===== src/rtl/pulse_generator_pkg.sv =====
// Shared constants for the periodic pulse generator.
package pulse_generator_pkg;

   // Default bit width of the period control value and the cycle counter.
   localparam int DEFAULT_WIDTH = 4;

endpackage


===== src/rtl/pulse_generator.sv =====
// Programmable periodic strobe: one-cycle pulse every enable_val+1 clocks,
// idle while enable_val is zero. enable_val is used live (no shadow copy),
// so a period can be stretched or cut short while it is running.
module pulse_generator
   import pulse_generator_pkg::*;
#(
   parameter int WIDTH = DEFAULT_WIDTH
) (
   input  logic             clk,
   input  logic             rst,
   input  logic [WIDTH-1:0] enable_val,
   output logic             pulse
);

   logic [WIDTH-1:0] count_reg;
   logic             enabled;
   logic             terminal;

   assign enabled  = |enable_val;
   // A ">=" rather than "==" makes lowering enable_val below the running
   // count end the period on the next edge instead of waiting for a wrap.
   assign terminal = (count_reg >= enable_val);

   // Cycle counter: cleared while disabled and at terminal count.
   always_ff @(posedge clk or negedge rst) begin
      if (!rst) begin
         count_reg <= '0;
      end else if (!enabled || terminal) begin
         count_reg <= '0;
      end else begin
         count_reg <= count_reg + WIDTH'(1);
      end
   end

   // Pulse flop: high for the one cycle following a terminal count.
   always_ff @(posedge clk or negedge rst) begin
      if (!rst) begin
         pulse <= 1'b0;
      end else begin
         pulse <= enabled && terminal;
      end
   end

endmodule


===== config.mk =====
export PLATFORM = asap7
export DESIGN_NAME = pulse_generator
export DESIGN_NICKNAME = d
export VERILOG_FILES = /design/src/rtl/pulse_generator_pkg.sv /design/src/rtl/pulse_generator.sv
export SDC_FILE = /design/constraint.sdc
export NUM_CORES = 1
export LEC_CHECK = 0
export BUFFER_PORTS_ARGS = -buffer_cell BUFx2_ASAP7_75t_R
export CAP_MARGIN = 10
export CORE_AREA = 3 3 7.1 7.3
export CORNER = BC
export CTS_BUF_LIST = BUFx8_ASAP7_75t_R
export DETAILED_ROUTE_END_ITERATION = 6
export DIE_AREA = 0 0 10.1 10.3
export SLEW_MARGIN = 40
export SYNTH_ARGS = -nofsm -noshare
export SYNTH_HDL_FRONTEND = slang
export SYNTH_SLANG_ARGS = --single-unit

===== constraint.sdc =====
# times in ps, capacitances in fF
create_clock -name clk -period 182 [get_ports clk]
set_clock_uncertainty 20 [all_clocks]
set_input_delay 18.2 -clock clk [delete_from_list [all_inputs] [get_ports clk]]
set_output_delay 18.2 -clock clk [all_outputs]
set_load 1 [all_outputs]

==> impl_results.md, run 1 <==
* Routed vias at 380
* Synth Warn # at 1
* Die height at 10.3 um
* Seq cells post-synth at 5
* Seq/Total Area, Yosys at 0.374
* Setup Crit Path Kind: reg2reg
* Htree depth at 1
* Worst setup SP type: flop
* Avg Cell Area, Syn at 0.141 um^2
* Maximum number of pins on one net before global-route repair at 10
* Sink Count at 5
* Worst-Margin Slew at just over 50 ps
* DR pass1 iterations at 2
* # rows at 15
* IO Port Bufs at 6
* Hold Path Sink: pulse
* Layout cell share with drive strength beyond 1 at 0.564
* Fmax at 5800 MHz
* Adder-Cell Fraction of Synth Area at 0
* Vias per cell at ~4.5
* Largest family of logic cells by synthesized area: simple AND/OR/NAND/NOR gates
* R2r endpoint: count_reg[2]
* R2R depth at 4
* Max-cap check violation count at 0
* Cts repair resizes at 0
* Clk slew on worst S/H paths at between 7 and 8 ps
* Leakage at between 4 and 5 nW
* Final ANT Viol Nets at 0
* FILL cells at 88
* Max Transition Viols Final at 0
* Final Core Density at 0.458
* Die Footprint at roughly 100 um^2
* Post-DR wirelength/cell at 1.20 um
* Hold slack final at 4.15 ps
* Syn Std Cell Area at 5.07 um^2
* Post-synthesis xor/xnor area fraction at 0.0316
* Reg2Reg Setup Slack at 10 ps
* Clk Latency, worst-skew pair at 31 ps
* IO Count at 7
* Run status: finished clean
* Critical Path AT at approximately 170 ps
* Routability cong. at 0.437
* Worst min path class: in2reg
* CTS tree: built
* Worst path required time at approximately 180 ps
* # setup viols final at 0
* Total grt overflow at 0
* Hold path depth at 4
* Final Hold Violating Endpoints at 0
* CTS root buf: BUFx8
* Final Cycle Share at 0.947
* Die width at just over 10 um
* Core Region at 16.4 um^2
* DRC at 0
* CP max FO at 6
* Detailed Place HPWL at 83.5 um
* Simple-gate area share of the yosys netlist at 0.365
* WL final at about 100 um
* Power per cell area at 39,100 mW/mm^2
* Clk buf depth at 2
* Commonest non-fill, non-tap cell in the layout: BUFx2
* Layout Nets at 62
* Max reg flops at 4
* Post-layout min period at 172 ps
* Hold_sp: enable_val[1]
* Synth Instances at 36
* Total CTS buffers at 3
* Slew margin rel. at 0.841
* All-Layer GR Usage at 0.0137
* Setup Total Neg Slack at 0 ps
* 1st-iter DRT viols at 7
* Antenna diodes at 0
* Post-synthesis cell type count at 20
* Unrepaired setup endpoints after global routing: false
* Max VDD drop at 5.67 mV
* Layout area overhead at 48.0%
* Commonest non-fill, non-tap cells in the layout: BUFx2, DFFASRHQNx1, TIEHIx1, INVx1, AND2x2
* Compound-Gate Fraction of Synth Area at 0.172
* Number of global-route vias before repair at around 400
* Hold-fix buffer count after cts at 6
* Reg2reg start: count_reg[0]
* Setup Buffers After CTS at 0
* Worst setup EP type: flop
* First-pass GRT wire length at 165 um
* Starting Density at 0.309
## Yosys cell counts
cell | number | share of area
DFFASRHQNx1 | 5 | 0.37
AND2x2 | 4 | 0.069
INVx1 | 4 | 0.034
OR2x2 | 3 | 0.052
AND4x1 | 2 | 0.040
AND5x1 | 2 | 0.046
AO21x1 | 2 | 0.034
AO31x2 | 2 | 0.092
AND2x4 | 1 | 0.029
AND3x1 | 1 | 0.017
AO32x1 | 1 | 0.023
BUFx2 | 1 | 0.014
NOR2x1 | 1 | 0.017
NOR2x2 | 1 | 0.029
OA211x2 | 1 | 0.023
OR2x4 | 1 | 0.023
OR4x1 | 1 | 0.020
OR4x2 | 1 | 0.023
TIEHIx1 | 1 | 0.0086
XOR2x2 | 1 | 0.032
## layer usage
metal | routed length, um | track usage | part of all wire
M2 | 38 | 0.0225 | 0.37
M5 | 6 | 0.00988 | 0.059
M3 | 40 | 0.0193 | 0.39
M6 | 0 | 0 | 0
M4 | 17 | 0.0185 | 0.17
M7 | 0 | 0 | 0
## cells by family (layout without fill, tap and decap cells)
group	count (synthesis)	after routing
flip-flops	5	5
buffers and inverters	5	20
AO/OA/AOI/OAI	6	6
AND/OR/NAND/NOR	18	18
XOR/XNOR	1	1
other	1	5
## worst max path at each step
stage	cells past startpoint	slack [ps]	endpoint	from
after floorplan	4	15	count_reg[2]	count_reg[0]
after global placement	4	11	count_reg[2]	count_reg[0]
after detailed placement	4	10	count_reg[2]	count_reg[0]
after CTS	4	9	count_reg[2]	count_reg[0]
after global routing	4	6	count_reg[2]	count_reg[0]
final	4	10	count_reg[2]	count_reg[0]
## stage by stage
stage	std cells	power [mW]	area (um^2)	worst slack [ps]
2_1_floorplan	40	0.178	5.25	14.6
3_3_place_gp	75	0.192	6.49	11.3
4_1_cts	85	0.295	7.51	9.24
5_1_grt	85	0.303	7.51	6.24
3_5_place_dp	75	0.193	6.49	9.78
6_report	85	0.293	7.51	9.58
## where the power goes
group / leakage [nW] / internal, mW / switching (mW)
Combinational: 2.97 / 0.0688 / 0.0380
Clock: 0.489 / 0.0758 / 0.0226
Sequential: 0.553 / 0.0603 / 0.0277
Total: 4.02 / 0.205 / 0.0884
## critical path, cell delays in order (launching register included)
cell	delay (ps)
DFFASRHQNx1	59
AO21x1	23
AND5x1	31
OR4x1	12
OR2x2	14
## layout make-up
cell class	count	area (um^2)	share of cell area
multi-input cells	25	2.89	0.384
flip-flops and latches	5	1.90	0.252
repair buffers	12	0.875	0.117
well taps	30	0.875	0.117
clock buffers	3	0.525	0.0699
tie cells	5	0.219	0.0291
inverters	4	0.175	0.0233
clock inverters	1	0.0583	0.00777
Power figures use the tool's default switching activity.
==> run 2: changes to the inputs <==
clock period = 170 ps   (was 182 ps; I/O delays follow)
==> run 2 against run 1 <==
  * Maximum frequency grew 2.6%
  * Sequential power grew 4.7%
  * Global-route usage barely moved
  * Final area is 1.2% higher
  * Register-to-register slack worse by 8 ps
  * First-iteration DRC count is 43% lower
  * Die area did not move
  * Via count up 0.79%
  * Power grew 9.3%
  * Critical path depth stayed put
  * Combinational power up 15%
  * Flip-flop and latch count did not move
  * Highest routed layer unchanged
==> impl_results.md, run 2 (synthesis results as in run 1) <==
* Run status: finished clean
* Worst path required time at 177 ps
* CTS root buf: BUFx8
* WP buf/inv at 0
* CP delay by family, top: simple AND/OR/NAND/NOR gates
* Worst setup SP type: flop
* DRC at 0
* IO Port Bufs at 6
* Clk slew on worst S/H paths at 7 ps
* Clk Latency, worst-skew pair at 31 ps
* Worst min path class: in2reg
* CP max FO at 5
* Routability cong. at 0.442
* Final Hold Violating Endpoints at 0
* All-Layer GR Usage at 0.0137
* Total CTS buffers at 3
* FILL cells at 95
* Layout area overhead at 49.7%
* Htree depth at 1
* IO Count at 7
* Post-layout min period at 168 ps
* Total grt overflow at 0
* # rows at 15
* Starting Density at 0.309
* 1st-iter DRT viols at 4
* Commonest non-fill, non-tap cells in the layout: BUFx2, DFFASRHQNx1, TIEHIx1, INVx1, AND2x2
* Setup Crit Path Kind: reg2reg
* Unrepaired setup endpoints after global routing: true
* DR pass1 iterations at 2
* Layout cell share with drive strength beyond 1 at 0.571
* Setup Buffers After CTS at 0
* Cells along the critical path: AO21x1 -> AND5x1 -> OR4x1 -> OR2x2
* CP max-delay cell: DFFASRHQNx1
* Maximum number of pins on one net before global-route repair at 10
* Max-cap check violation count at 0
* Max reg flops at 4
* WL final at roughly 110 um
* CTS tree: built
* Antenna diodes at 0
* Die height at 10.3 um
* Final Cycle Share at 0.989
* Final ANT Viol Nets at 0
* Die width at 10.1 um
* Peak per-stage delay on the critical path at 57 ps
* Die Footprint at 104 um^2
* Power per cell area at 42,200 mW/mm^2
* Post-DR wirelength/cell at 1.23 um
* Max Transition Viols Final at 0
* FF+latch area at 1.90 um^2
* Worst setup EP type: flop
* Detailed Place HPWL at 80.9 um
* Multi-input gate area at 2.89 um^2
* Commonest non-fill, non-tap cell in the layout: BUFx2
* First-pass GRT wire length at 168 um
* Number of global-route vias before repair at 337
* Clk buf depth at 2
* Core Region at 16.4 um^2
* Final Core Density at 0.463
* Slew margin rel. at 0.860
* Critical Path AT at around 180 ps
* Fmax at 5950 MHz
* Max VDD drop at 8.86 mV
* Leakage at 4.09 nW
* Routed vias at 383
* Power Total at 0.321 mW
* Vias per cell at ~4.5
* Worst-Margin Slew at about 45 ps
* Layout Nets at 63
* # setup viols final at 0
* Sink Count at 5
## run 2: path summary, 6_finish.rpt
path | end | slack (ps) | from | cells past startpoint
setup reg to reg | count_reg[2] | 2 | count_reg[0] | 4
hold / removal | pulse | 2 | enable_val[1] | 4
hold reg to reg | count_reg[3] | 42 | count_reg[3] | 1
min in group asynchronous | count_reg[3] | 7 | rst | 5
max in group asynchronous | count_reg[2] | 113 | rst | 5
setup / recovery | count_reg[2] | 2 | count_reg[0] | 4
## run 2: final cells by class
cell class                 instances  area share
sequential                         5       0.250
timing repair buffer              13       0.127
inverter                           4      0.0230
tap                               30       0.115
multi-input combinational         25       0.380
clock inverter                     1     0.00768
tie                                5      0.0288
clock buffer                       3      0.0691
## run 2: stage by stage
stage | setup TNS, ps | hold WS (ps) | instance area, um^2 | std cells | setup slack [ps]
final | 0 | 2.31 | 7.60 | 86 | 1.95
after floorplan | 0 | -19.9 | 5.25 | 40 | 2.57
after global routing | -1.45 | 3.22 | 7.60 | 86 | -1.02
after global placement | 0 | -1.99 | 6.58 | 76 | 1.76
after CTS | 0 | 2.35 | 7.60 | 86 | 0.278
after detailed placement | 0 | -2.10 | 6.58 | 76 | 1.72
## run 2: worst register-to-register path: cells and delay by family (launching register included)
| kind | cells | stage delay [ps] |
|---|---|---|
| flip-flops | 1 | 57 |
| AND/OR/NAND/NOR | 3 | 60 |
| AO/OA/AOI/OAI | 1 | 27 |
## run 2: report_power, final
group	leakage, nW	internal [mW]	total [mW]	switching (mW)
combinational	3.04	0.0789	0.123	0.0440
clock	0.489	0.0812	0.106	0.0245
sequential	0.553	0.0646	0.0921	0.0276
## run 2: layer usage
layer	wire length, um	share of wire	GRT usage
M2	41	0.39	0.0265
M3	40	0.38	0.0173
M4	20	0.19	0.0200
M5	4	0.038	0.00646
M6	0	0	0
M7	0	0	0
## run 2: timing repair
action                                 in CTS  in global routing
resized for setup                           0                  0
endpoints found under the hold margin       7                  0
hold buffers                                6                  0
setup endpoints to repair                   0                  1
